==> config.mk <==
export PLATFORM = ihp-sg13g2
export DESIGN_NAME = activation_lut_fetcher
export DESIGN_NICKNAME = d
export VERILOG_FILES = /design/src/rtl/activation_lut_fetcher.sv
export SDC_FILE = /design/constraint.sdc
export NUM_CORES = 1
export LEC_CHECK = 0
export ABC_AREA = 1
export BUFFER_PORTS_ARGS = -buffer_cell sg13g2_buf_2
export CAP_MARGIN = 5
export CORE_ASPECT_RATIO = 1.25
export CORE_MARGIN = 25
export CORE_UTILIZATION = 55
export CTS_CLUSTER_DIAMETER = 120
export DETAILED_ROUTE_END_ITERATION = 16
export PLACE_DENSITY = 0.86
export SLEW_MARGIN = 30
export SYNTH_ARGS = -nofsm -noshare
export SYNTH_HDL_FRONTEND = slang
export SYNTH_SLANG_ARGS = --single-unit
==> constraint.sdc <==
create_clock -name clk -period 2.4 [get_ports clk]
set_input_delay 0.48 -clock clk [delete_from_list [all_inputs] [get_ports clk]]
set_output_delay 0.48 -clock clk [all_outputs]
set_load 0.05 [all_outputs]
==> src/rtl/activation_lut_fetcher.sv <==
// Fetches the two bracketing activation-table words for a signed sample x and
// presents {base, next_data, remaining} to a linear interpolator.
// Optional macro LUT_FETCH_CACHE_EN: reuse the last fetched pair when the index repeats.
module activation_lut_fetcher #(
  parameter int DATA_WIDTH = 8,
  parameter int INDEX_BITS = 4,
  parameter int FRAC_BITS  = 4
) (
  input  logic                         clk,
  input  logic                         rst,
  input  logic                         in_valid,
  output logic                         in_ready,
  input  logic [DATA_WIDTH-1:0]        in_x,
  output logic                         rom_en,
  output logic [INDEX_BITS:0]          rom_addr,
  input  logic [DATA_WIDTH-1:0]        rom_data,
  output logic                         out_valid,
  input  logic                         out_ready,
  output logic signed [DATA_WIDTH-1:0] base,
  output logic signed [DATA_WIDTH-1:0] next_data,
  output logic signed [DATA_WIDTH-1:0] remaining
);

  typedef enum logic [2:0] {
    IDLE      = 3'd0,
    RD_BASE   = 3'd1,
    RD_NEXT   = 3'd2,
    WAIT_NEXT = 3'd3,
    OUT       = 3'd4
  } state_t;

  // Flipping the index MSB turns the two's-complement range into an unsigned table offset.
  localparam logic [INDEX_BITS-1:0] MSB_FLIP = INDEX_BITS'(1) << (INDEX_BITS - 1);

  state_t                  state_q, state_d;
  logic                    in_ready_q, in_ready_d;
  logic                    rom_en_q, rom_en_d;
  logic [INDEX_BITS:0]     rom_addr_q, rom_addr_d;
  logic                    out_valid_q, out_valid_d;
  logic [DATA_WIDTH-1:0]   base_q, base_d;
  logic [DATA_WIDTH-1:0]   next_q, next_d;
  logic [DATA_WIDTH-1:0]   rem_q, rem_d;
  logic [INDEX_BITS-1:0]   idx_q, idx_d;
  logic [INDEX_BITS-1:0]   idx_w;
  logic                    hit;

`ifdef LUT_FETCH_CACHE_EN
  logic [INDEX_BITS-1:0]   last_idx_q, last_idx_d;
  logic                    cache_vld_q, cache_vld_d;
`endif

  assign idx_w = in_x[DATA_WIDTH-1:FRAC_BITS] ^ MSB_FLIP;

`ifdef LUT_FETCH_CACHE_EN
  assign hit = cache_vld_q && (idx_w == last_idx_q);
`else
  assign hit = 1'b0;
`endif

  always_ff @(posedge clk or posedge rst) begin
    if (rst) begin
      state_q     <= IDLE;
      in_ready_q  <= 1'b0;
      rom_en_q    <= 1'b0;
      rom_addr_q  <= '0;
      out_valid_q <= 1'b0;
      base_q      <= '0;
      next_q      <= '0;
      rem_q       <= '0;
      idx_q       <= '0;
`ifdef LUT_FETCH_CACHE_EN
      last_idx_q  <= '0;
      cache_vld_q <= 1'b0;
`endif
    end else begin
      state_q     <= state_d;
      in_ready_q  <= in_ready_d;
      rom_en_q    <= rom_en_d;
      rom_addr_q  <= rom_addr_d;
      out_valid_q <= out_valid_d;
      base_q      <= base_d;
      next_q      <= next_d;
      rem_q       <= rem_d;
      idx_q       <= idx_d;
`ifdef LUT_FETCH_CACHE_EN
      last_idx_q  <= last_idx_d;
      cache_vld_q <= cache_vld_d;
`endif
    end
  end

  always_comb begin
    state_d     = state_q;
    in_ready_d  = in_ready_q;
    rom_en_d    = rom_en_q;
    rom_addr_d  = rom_addr_q;
    out_valid_d = out_valid_q;
    base_d      = base_q;
    next_d      = next_q;
    rem_d       = rem_q;
    idx_d       = idx_q;
`ifdef LUT_FETCH_CACHE_EN
    last_idx_d  = last_idx_q;
    cache_vld_d = cache_vld_q;
`endif
    case (state_q)
      IDLE: begin
        // First edge out of reset only raises in_ready; samples are taken after that.
        if (!in_ready_q) begin
          in_ready_d = 1'b1;
        end else if (in_valid) begin
          in_ready_d = 1'b0;
          idx_d      = idx_w;
          rem_d      = {{(DATA_WIDTH-FRAC_BITS){1'b0}}, in_x[FRAC_BITS-1:0]};
          if (hit) begin
            state_d     = OUT;
            out_valid_d = 1'b1;
          end else begin
            state_d    = RD_BASE;
            rom_en_d   = 1'b1;
            rom_addr_d = {1'b0, idx_w};
          end
        end
      end
      RD_BASE: begin
        // Table has 2^INDEX_BITS+1 entries, so idx+1 never needs clamping.
        state_d    = RD_NEXT;
        rom_en_d   = 1'b1;
        rom_addr_d = {1'b0, idx_q} + (INDEX_BITS+1)'(1);
      end
      RD_NEXT: begin
        state_d  = WAIT_NEXT;
        base_d   = rom_data;
        rom_en_d = 1'b0;
      end
      WAIT_NEXT: begin
        state_d     = OUT;
        next_d      = rom_data;
        out_valid_d = 1'b1;
`ifdef LUT_FETCH_CACHE_EN
        last_idx_d  = idx_q;
        cache_vld_d = 1'b1;
`endif
      end
      OUT: begin
        if (out_ready) begin
          out_valid_d = 1'b0;
          in_ready_d  = 1'b1;
          state_d     = IDLE;
        end
      end
      default: begin
        state_d     = IDLE;
        rom_en_d    = 1'b0;
        out_valid_d = 1'b0;
        in_ready_d  = 1'b0;
      end
    endcase
  end

  assign in_ready  = in_ready_q;
  assign rom_en    = rom_en_q;
  assign rom_addr  = rom_addr_q;
  assign out_valid = out_valid_q;
  assign base      = base_q;
  assign next_data = next_q;
  assign remaining = rem_q;

endmodule

==> results list, run 1 <==
* Result of the run: complete, no violations
- Dividing the detail-routed wire length by the instance count gives 23.1 um.
- The cell area that synthesis handed to floorplanning was 0.00276 mm2.
* Ratio of cells with drive above 1 in the final layout: 30.0%
- Data arrives at the worst endpoint at 1.26 ns.
- DRC Markers: 0
* Post-CTS setup buffers: 0
* Most area-hungry cell type in the Yosys netlist: sg13g2_dfrbpq_1
* Die height: 129 um
- The total overflow left after global routing is 0.
- In this run, distinct cell masters in the synthesized netlist total 20.
* Leak Pwr: 108 nW
* RSZ-0062 raised after global routing: no
- Pin slew with the least headroom to its limit: 0.226 ns
- The worst hold path begins at out_valid.
- In this run the mean area of a mapped cell was 17.6 um2.
* Critical path launch point type: register
* Setup violations, final: 0
* Share of the synthesized area in the top cell type: 62.0%
- The commonest cells after synthesis are 35 x sg13g2_dfrbpq_1, 35 x sg13g2_nand2_1, 19 x sg13g2_inv_1.
* Final period demand of the worst path: 1.17 ns
- Die footprint: 0.0147 mm2
* Pwr dens: 751 mW/mm2
- Sum of Metal4 wire segment lengths after detailed routing: 70 um
* Combined global-route utilization of all metal layers: 5.21%
- The number of hold buffers added after CTS was 0.
- For the final database, setup skew stands at 0.00681 ns.
- The later pin in the worst-skew pair is clocked with a latency of 0.22 ns.
- Max-cap violations: 0
- For this run, the top clock speed supported by timing is 852 MHz.
- Crit-path max cell delay: 0.23 ns
- From synthesis to final layout, the design area changed by 21.2%.
- Count of inserted antenna diode cells: 0
- Number of global-route vias before repair: 1202
* Layout net count: 240
- The share of total power dissipated in sequential elements is 50.8%.
* Wire length of the first global-routing pass: 7870 um
* Sum of negative setup slack: 0 ns
- In this run, the number of DRC markers left after iteration 0 of detailed routing was 111.
- Detailed placement ended at an HPWL of 4320 um.
- CTS saw 35 sinks.
* Pre-CTS setup slack: 1.07 ns
* Proportion of synthesized chip area in sequential cells: 62.0%
* Share of total power consumed by net switching: 36.1%
- The root buffer cell chosen for the clock tree is sg13g2_buf_4.
* Layout filler cell count: 230
- Among all flip-flop cells after synthesis, the most frequent one is sg13g2_dfrbpq_1.
* Yosys reg bits: 35
- CP Class: register to register
- Of all nets on the critical path, the largest fanout is 8.
- Max Transition Viols Final: 0
- Launch point of the critical path: state_q[2]
- Crit path capture type: register
- Relative slew slack: 91.0%
- Cell Rows: 20
* Ports placed on the boundary: 52
- After floorplanning, the core was sized to cover 0.00475 mm2.
- Detail Route Antenna Nets: 0
* Reg2Reg Launch Point: state_q[2]
- Detailed-router iteration count before antenna repair: 4
- The count of buffers added on input and output ports is 47.
- Routability-driven placement finished with a final weighted congestion of 0.540.
- Final wirelength: 5160 um
- Counting the buffers created by CTS gives 9.
* CP Cell Sequence: nor2_2, nand2_2, nor2_2, buf_1, nor2_2, nand2_1, nand3_1
* WP data required: 2.49 ns
- The analysis attributes to net switching a power of 0.000909 W.
* Smallest setup slack after layout: 1.23 ns
- The clock network accounts for 10.9% of the total power.
* Cells after Synth: 157
- The largest individual stage delay along the critical path comes from the cell sg13g2_dfrbpq_1.
- Routed via count divided by cell count: 5.17
* Max-fanout violation count: 0
* Routed wl Metal3: 2220 um
- Antenna violations before repair: 0
* Die Width: 113 um
* Buffers & Inverters on Critical Path: 1
* Type of the worst min-delay path: register to register
- For this run, the number of Yosys warnings is 1.
- Of the available clock period, the critical path in the final layout requires 48.9%.
- TritonCTS built the clock tree.
* Total number of vias: 1152
* Quantity of gates resized following cts: 0
- The cell that appears most often on the critical path is sg13g2_nor2_2.
- Number of H-tree branching levels: 3
- Maximum buffer depth of the clock tree: 2
- Worst ir drop on vdd: 7430 uV
- Entering global routing, the biggest net connects 9 pins.
- Largest cells by area after synthesis: sg13g2_dfrbpq_1 62%, sg13g2_nand2_1 9.2%, sg13g2_o21ai_1 4.6%, sg13g2_inv_1 3.7%, sg13g2_a21oi_1 3.3%
* Starting density of the core: 58.1%
- The final-report hold violation count was 0.
- Metal2 layer wirelength in the final routing: 2870 um
* Well Taps: 0
* Top delay family on crit path: simple AND/OR/NAND/NOR gates
- Internal Pwr Total: 0.00161 W
- Worst-path clk slew: 0.04 ns
- Per report_power, the combinational group accounts for 38.3% of the total.
==> cell usage in the layout (no fill, tap or decap) <==
master,instances
sg13g2_inv_1,24
sg13g2_buf_4,9
sg13g2_inv_4,1
sg13g2_nor2_2,4
sg13g2_nor2_1,9
sg13g2_nor2b_1,2
sg13g2_nand2_2,2
sg13g2_o21ai_1,14
sg13g2_buf_2,47
sg13g2_buf_1,9
sg13g2_dfrbpq_1,35
sg13g2_inv_2,1
sg13g2_nand3_1,8
sg13g2_a21oi_2,1
sg13g2_tielo,4
sg13g2_nor3_2,2
sg13g2_nand4_1,2
sg13g2_mux2_1,4
sg13g2_nand2_1,35
sg13g2_a21oi_1,10
==> cells by family after synthesis <==
family | share of synthesized area [%]
compound gates | 8.40
mux | 2.63
simple gates | 19.2
flops | 62.0
buf+inv | 7.49
other cells | 0.263
==> path summary, 6_finish.rpt <==
| kind | to | slack [ns] | cells after the start |
|---|---|---|---|
| max in group asynchronous | base[3] | 1.31 | 4 |
| hold / removal | out_valid | 0.29 | 2 |
| setup / recovery | rom_addr[0] | 1.23 | 7 |
| setup reg to reg | rom_addr[0] | 1.23 | 7 |
| min in group asynchronous | base[1] | 0.60 | 2 |
| hold reg to reg | out_valid | 0.29 | 2 |
==> per-stage QoR <==
step	util (%)	power [W]	instance area (um2)	hold slack, ns	instances
after floorplan	-	0.00199	2790	0.289	160
after global placement	67.1	0.00223	3190	0.276	209
after detailed placement	67.1	0.00226	3190	0.280	209
after CTS	70.5	0.00254	3350	0.292	223
after global routing	70.5	0.00266	3350	0.314	223
final	70.5	0.00252	3350	0.289	223
==> worst min-delay path, cell delays in order, from the launching register on <==
cell and delay (ns):
sg13g2_dfrbpq_1 0.18, sg13g2_nand2_1 0.04, sg13g2_nand2_1 0.04
==> final cells by class <==
class	count	area (um2)	area share [%]
Clock buffer	9	131	3.90
Timing Repair Buffer	56	492	14.7
Clock inverter	5	27.2	0.813
Tie cell	4	29.0	0.867
Inverter	21	122	3.63
Sequential cell	35	1710	51.2
Multi-Input combinational cell	93	835	24.9
==> registers in the layout, summed over array words and instances (netlist names) <==
name and cells:
in_ready 1, next_data 8, rom_addr 5, out_valid 1
state_q 3, rom_en 1, remaining 4, base 8
idx_q 4
==> power by group through the flow <==
stage | combinational (W) | sequential [W] | clock, W
final | 0.000964 | 0.00128 | 0.000275
after detailed placement | 0.000974 | 0.00129 | 0
after global routing | 0.00104 | 0.00131 | 0.000308
after floorplan | 0.000366 | 0.00162 | 0
after global placement | 0.000948 | 0.00128 | 0
after CTS | 0.000978 | 0.00128 | 0.000281
==> routing by layer <==
layer	up-vias	share of wire (%)	global-route usage (%)
Metal1	650	-	-
Metal2	488	56	13.7
Metal3	14	43	7.88
Metal4	0	1.4	0
Metal5	-	0	0
Power figures use the tool's default switching activity.
==> run 2: changes to the inputs <==
--- a/config.mk
+++ b/config.mk
@@ -10,10 +10,10 @@
 export CAP_MARGIN = 5
 export CORE_ASPECT_RATIO = 1.25
 export CORE_MARGIN = 25
-export CORE_UTILIZATION = 55
+export CORE_UTILIZATION = 51
 export CTS_CLUSTER_DIAMETER = 120
 export DETAILED_ROUTE_END_ITERATION = 16
-export PLACE_DENSITY = 0.86
+export PLACE_DENSITY = 0.81
 export SLEW_MARGIN = 30
 export SYNTH_ARGS = -nofsm -noshare
 export SYNTH_HDL_FRONTEND = slang
==> constraint.sdc (replaced) <==
create_clock -name clk -period 1.13 [get_ports clk]
set_input_delay 0.226 -clock clk [delete_from_list [all_inputs] [get_ports clk]]
set_output_delay 0.226 -clock clk [all_outputs]
set_load 0.05 [all_outputs]
==> run 2 against run 1 <==
Fmax up 18%; setup slack worse by 1.1 ns; worst hold slack got worse by 0.10 ns; register-to-register slack got worse by 1.1 ns; final area up 2.8%.
==> results list, run 2 (same netlist as run 1, synthesis figures left out) <==
* Result of the run: complete, no violations
* Count of input and output buffers: 47
- Type of the worst min-delay path: input pin to register
* Die Width: 116 um
- Combined global-route utilization of all metal layers: 5.19%
* Growth of design area from synthesis to finish: 24.6%
* TritonCTS buffer count: 9
- Setup repair after global routing left no endpoint under its margin.
* Total count of hold-check failures in the final report: 0
* Well Taps: 0
* Antenna violations before repair: 0
* Maximum number of pins on one net before global-route repair: 9
* Area of the multi-input gates: 835 um2
* Die height: 132 um
* Library cell used as clock root buffer: sg13g2_buf_4
- Cell Rows: 21
* Avg WL per Cell: 24.3 um
- Detail Route Antenna Nets: 0
- After detailed routing, the number of remaining DRC violations is 0.
* Starting density of the core: 53.3%
- For the worst-skew pair, the clock arrives at the later sink with an insertion delay of 0.22 ns.
- TritonCTS clock tree: built
- Most frequent standard cell in the layout excluding fill and tap cells: sg13g2_buf_2
- VDD sags by at most 15100 uV.
* Period utilization: 88.3%
* Final period demand of the worst path: 0.997 ns
* Count of hold-fix buffers inserted at cts: 0
* Area occupied by registers: 0.00171 mm2
* Final core area utilization: 66.4%
- Wire length of the first global-routing pass: 8600 um
* Max-cap violations: 0
* HPWL after detailed placement: 4620 um
- The routed design has 5550 um of wire.
- For the final database, setup skew stands at 0.00453 ns.
- Measured in cells, the most critical reg-to-reg path has a length of 6.
- CP Class: register to register
- Quantity of gates resized following cts: 0
* Die footprint: 0.0153 mm2
* Critical path launch point type: register
* Maximum net fanout on the critical path: 7
- STA classifies the critical path endpoint as a register.
- WP data required: 1.21 ns
- Max Transition Viols Final: 0
- Data on the critical path arrives at its endpoint at 1.07 ns.
- Once the clock tree was built, the setup fixing pass inserted 0 buffers.
- The longest clock path from root to sink contains 2 buffers.
* Max-fanout violation count: 0
- Pin slew with the least headroom to its limit: 0.337 ns
- The H-tree was split into 3 levels.
- In the final layout, the share of cells above drive strength 1 is 32.5%.
* Number of global-route vias before repair: 1239
- Layout filler cell count: 272
- Routed via count divided by cell count: 5.38
* Count of inserted antenna diode cells: 0
- Max Fclk: 1000 MHz
* Layout net count: 245
- Clock-pin slew was measured on the worst setup and hold paths at 0.04 ns.
* Number of sinks on the clock net: 35
- Residual overflow from global routing: 0
* Leak Pwr: 126 nW
- Relative slew slack: 86.5%
* Sum of negative setup slack: 0 ns
* Core area: 0.00518 mm2
* Total number of vias: 1226
* Detailed-router iteration count before antenna repair: 4
- Routability-driven placement finished with a final weighted congestion of 0.522.
- Setup violations, final: 0
- The library cells used most frequently in the layout, excluding fill and tap cells, are 51 x sg13g2_buf_2, 35 x sg13g2_nand2_1, 35 x sg13g2_dfrbpq_1.
- Ports placed on the boundary: 52
* Cell depth of the worst min-delay path: 3
- In this run, the number of DRC markers left after iteration 0 of detailed routing was 57.
- In this run the power density over the cells is 1590 mW/mm2.
## run 2: cell count changes in the layout (fill, tap and decap cells not counted), sizes merged
cell,delta
buf,+5
## run 2: final timing paths
check	from	endpoint	slack [ns]
max in group asynchronous	rst	remaining[3]	0.47
setup reg to reg	state_q[2]	idx_q[0]	0.13
setup / recovery	state_q[2]	idx_q[0]	0.13
hold / removal	rom_data[1]	next_data[1]	0.19
min in group asynchronous	rst	state_q[0]	0.31
hold reg to reg	out_valid	out_valid	0.29
## run 2: where the power goes
part	internal [W]	switching, W
Combinational	0.000693	0.00146
Clock	0.000305	0.000288
Sequential	0.00250	0.000222
## run 2: area by class of cell
| class | count | share of cell area, % |
|---|---|---|
| Multi-Input combinational cell | 93 | 24.2 |
| Tie cell | 4 | 0.843 |
| Clock inverter | 5 | 0.791 |
| Clock buffer | 9 | 3.80 |
| Inverter | 21 | 3.53 |
| Sequential cell | 35 | 49.8 |
| Timing Repair Buffer | 61 | 17.0 |
## run 2: worst max-delay path, cell delays in order, from the launching register on
cell and delay [ns]:
sg13g2_dfrbpq_1 0.23, sg13g2_nor2_2 0.14, sg13g2_nand2_2 0.08, sg13g2_nor2_2 0.10
sg13g2_buf_2 0.14, sg13g2_nand2_1 0.10, sg13g2_o21ai_1 0.07
## run 2: per-stage QoR
step	hold WS (ns)	area [um2]	power, W	instances	setup WS, ns
finish	0.187	3440	0.00546	228	0.133
global route	0.182	3440	0.00577	228	0.0452
CTS	0.181	3430	0.00551	226	0.0626
detailed placement	0.278	3270	0.00491	212	0.0811
global placement	0.278	3270	0.00483	212	0.182
floorplan	0.289	2790	0.00422	160	0.0887
## run 2: routing by layer
layer	up-vias	wire (um)	GRT usage [%]
Metal1	666	-	-
Metal2	538	3120	14.0
Metal4	4	70	0
Metal5	-	2	0
Metal3	18	2360	7.57
==> run 3: changes to the inputs <==
--- a/config.mk
+++ b/config.mk
@@ -5,15 +5,14 @@
 export SDC_FILE = /design/constraint.sdc
 export NUM_CORES = 1
 export LEC_CHECK = 0
-export ABC_AREA = 1
 export BUFFER_PORTS_ARGS = -buffer_cell sg13g2_buf_2
 export CAP_MARGIN = 5
 export CORE_ASPECT_RATIO = 1.25
 export CORE_MARGIN = 25
-export CORE_UTILIZATION = 51
+export CORE_UTILIZATION = 50
 export CTS_CLUSTER_DIAMETER = 120
 export DETAILED_ROUTE_END_ITERATION = 16
-export PLACE_DENSITY = 0.81
+export PLACE_DENSITY = 0.8
 export SLEW_MARGIN = 30
 export SYNTH_ARGS = -nofsm -noshare
 export SYNTH_HDL_FRONTEND = slang
==> run 3 against run 2 <==
Via count fell by 17%; final area fell by 4.8%; sequential power rose by 3%; combinational power hardly changed; wire length down 2.4%; area after synthesis decreased by 2.0%; total power grew 1.7%; clock skew about the same; critical path type unchanged; cell count is 21% lower; fmax fell by 0.13%; setup slack got worse by 0.0013 ns.
==> results list, run 3 <==
- In this run the worst hold path is classified as input pin to register.
- Cell count of the worst reg-to-reg path: 4
- The library cell used most frequently in the layout, excluding fill and tap cells, is sg13g2_buf_2.
* Detailed-router iteration count before antenna repair: 4
* Sum of negative setup slack: 0 ns
- Total count of hold-check failures in the final report: 0
- In this run the static leakage power is 139 nW.
- Data arrival time of the critical path: 1.10 ns
- TritonCTS clock tree: built
- Layout net count: 197
- The floorplan step defined a core boundary enclosing 0.00518 mm2.
- The mapped netlist covers 0.00271 mm2.
- Die height: 132 um
- The worst setup path is captured at a register.
- Wire length of the first global-routing pass: 8100 um
* Count of inserted antenna diode cells: 0
- Max-fanout violation count: 0
- Post-CTS timing repair inserted 0 buffers for setup.
* Cells after Synth: 114
- Relative slew slack: 89.8%
- The worst-case IR drop observed on VDD is 13000 uV.
- Period utilization: 88.4%
- Endpoint with the worst hold slack: remaining[3]
- Detailed routing placed a total of 2470 um of wire on Metal3.
- Share of the synthesized area in the top cell type: 63.3%
- Final period demand of the worst path: 0.999 ns
- The worst register-to-register path has a setup slack of 0.13 ns.
- Avg WL per Cell: 30.1 um
- Most used cells in the layout excluding fill and tap cells: 49 x sg13g2_buf_2, 35 x sg13g2_dfrbpq_1, 24 x sg13g2_mux2_1
- Starting density of the core: 52.3%
- Detailed routing placed a total of 46 um of wire on Metal4.
- Largest cells by area after synthesis: sg13g2_dfrbpq_1 63%, sg13g2_mux2_1 16%, sg13g2_o21ai_1 2.7%, sg13g2_buf_16 1.7%, sg13g2_a22oi_1 1.6%
* Ratio of cells with drive above 1 in the final layout: 33.3%
- Hold Slack: 0.202 ns
* Well Taps: 0
- Buffers inserted during clock tree synthesis total 9.
- Count of input and output buffers: 47
- In this run the count of I/O pins placed on the die edge is 52.
* Number of global-route vias before repair: 1137
- Reg2Reg Launch Point: state_q[1]
- Maximum net fanout on the critical path: 8
- HPWL after detailed placement: 4400 um
- Worst Min Path Start: in_x[3]
- Worst clock skew: 0.00477 ns
- Insertion delay of the later-clocked pin in the worst-skew pair: 0.22 ns
- The clock tree synthesis step divided the H-tree into 3 levels.
* Average instance area after synthesis: 23.8 um2
* Cell Rows: 21
- For this run the aggregate overflow at the end of global routing stands at 0.
- Critical path launch point type: register
- Of all cell types, the one taking the most synthesized area is sg13g2_dfrbpq_1.
- Setup violations, final: 0
* Final weighted congestion in routability-driven placement: 0.541
* Most frequent cell after synthesis: sg13g2_dfrbpq_1
- Die Width: 116 um
* Pin slew with the least headroom to its limit: 0.255 ns
- Max-cap violations: 0
- The routed layout has 1022 vias.
- Count of hold-fix buffers inserted at cts: 0
- For the worst setup path, the data required time is 1.23 ns.
- In the routed layout, each cell is associated on average with a via count of 5.68.
- Entering global routing, the biggest net connects 9 pins.
- Metal2 layer wirelength in the final routing: 2900 um
- The number of max-slew violations in the final report came to 0.
* Number of sinks on the clock net: 35
- Maximum buffer depth of the clock tree: 2
- In the synthesized netlist the dominant register cell turns out to be sg13g2_dfrbpq_1.
- Yosys reg bits: 35
- DRC Markers: 0
- Max Fclk: 1000 MHz
- Result of the run: complete, no violations
* Growth of design area from synthesis to finish: 20.9%
- Counting instances in the post-synthesis netlist gives the leading cell types as 35 x sg13g2_dfrbpq_1, 24 x sg13g2_mux2_1, 8 x sg13g2_o21ai_1.
- The worst register-to-register path ends at base[3].
- Setup repair after global routing left no endpoint under its margin.
- For this run, the number of Yosys warnings is 1.
- Pwr dens: 1700 mW/mm2
- Detail Route Antenna Nets: 0
- The floorplan step defined a die boundary enclosing 0.0153 mm2.
- Counting instances, the worst hold path has a depth of 2.
* Combined global-route utilization of all metal layers: 4.98%
* Quantity of gates resized following cts: 0
* DRT iter0 DRCs: 95
* CP Class: register to register
* Final wirelength: 5420 um
* Proportion of synthesized chip area in sequential cells: 63.3%
- Number of distinct library cells after synthesis: 25
- After clock tree synthesis, the clock-pin slew on the worst setup and hold paths is 0.04 ns.
- The tree is rooted in a sg13g2_buf_4.
- Antenna violations before repair: 0
-- run 3: cell types whose count changed after synthesis, moves of 6 or more --
cell,change
sg13g2_nor2_1,-6
sg13g2_inv_1,-17
sg13g2_a21oi_1,-7
sg13g2_o21ai_1,-6
sg13g2_mux2_1,+20
sg13g2_nand2_1,-30
sg13g2_nand3_1,-7
-- run 3: routing by layer --
layer,share of wire [%],global-route usage [%]
Metal5,0,0
Metal4,0.85,0
Metal3,46,7.85
Metal2,54,12.6
-- run 3: where the power goes --
part	internal, W	switching, W
combinational	0.000810	0.00136
sequential	0.00253	0.000271
clock	0.000305	0.000280
-- run 3: worst max-delay path by stage --
stage                          start           end  slack [ns]  depth (start not counted)
after floorplan                  rst       base[0]        0.09                          1
after global placement    state_q[1]  remaining[2]        0.18                          4
after detailed placement  state_q[1]       base[4]        0.14                          4
after CTS                 state_q[1]       base[5]        0.14                          4
after global routing      state_q[1]       base[3]        0.06                          4
final                     state_q[1]       base[3]        0.13                          4
-- run 3: kinds of logic after synthesis --
group | after synthesis | share of synthesized area (%)
buffers and inverters | 11 | 4.96
AND/OR/NAND/NOR | 25 | 8.51
flip-flops | 35 | 63.3
AO/OA/AOI/OAI | 15 | 5.29
multiplexers | 24 | 16.1
other | 1 | 0.268
XOR/XNOR | 3 | 1.61
-- run 3: worst max-delay path, stage by stage (launching register included) --
cell and delay (ns):
sg13g2_dfrbpq_1 0.23, sg13g2_nor2b_1 0.14, sg13g2_nor2b_1 0.14, sg13g2_buf_2 0.17
sg13g2_mux2_1 0.19
-- run 3: per-stage QoR --
stage	instance area (um2)	std cells	setup WS, ns	total power [W]	utilization, %
floorplan	2730	117	0.0887	0.00443	-
global placement	3120	166	0.184	0.00493	60.2
detailed placement	3120	166	0.141	0.00500	60.2
CTS	3270	180	0.142	0.00560	63.2
global route	3270	180	0.0632	0.00582	63.2
finish	3270	180	0.131	0.00555	63.2
-- run 3: final cells by class --
cell class | instances | area, um2
fillers | 260 | 1910
flip-flops and latches | 35 | 1710
multi-input cells | 67 | 853
repair buffers | 58 | 510
clock buffers | 9 | 131
tie cells | 4 | 29.0
clock inverters | 5 | 27.2
inverters | 2 | 10.9
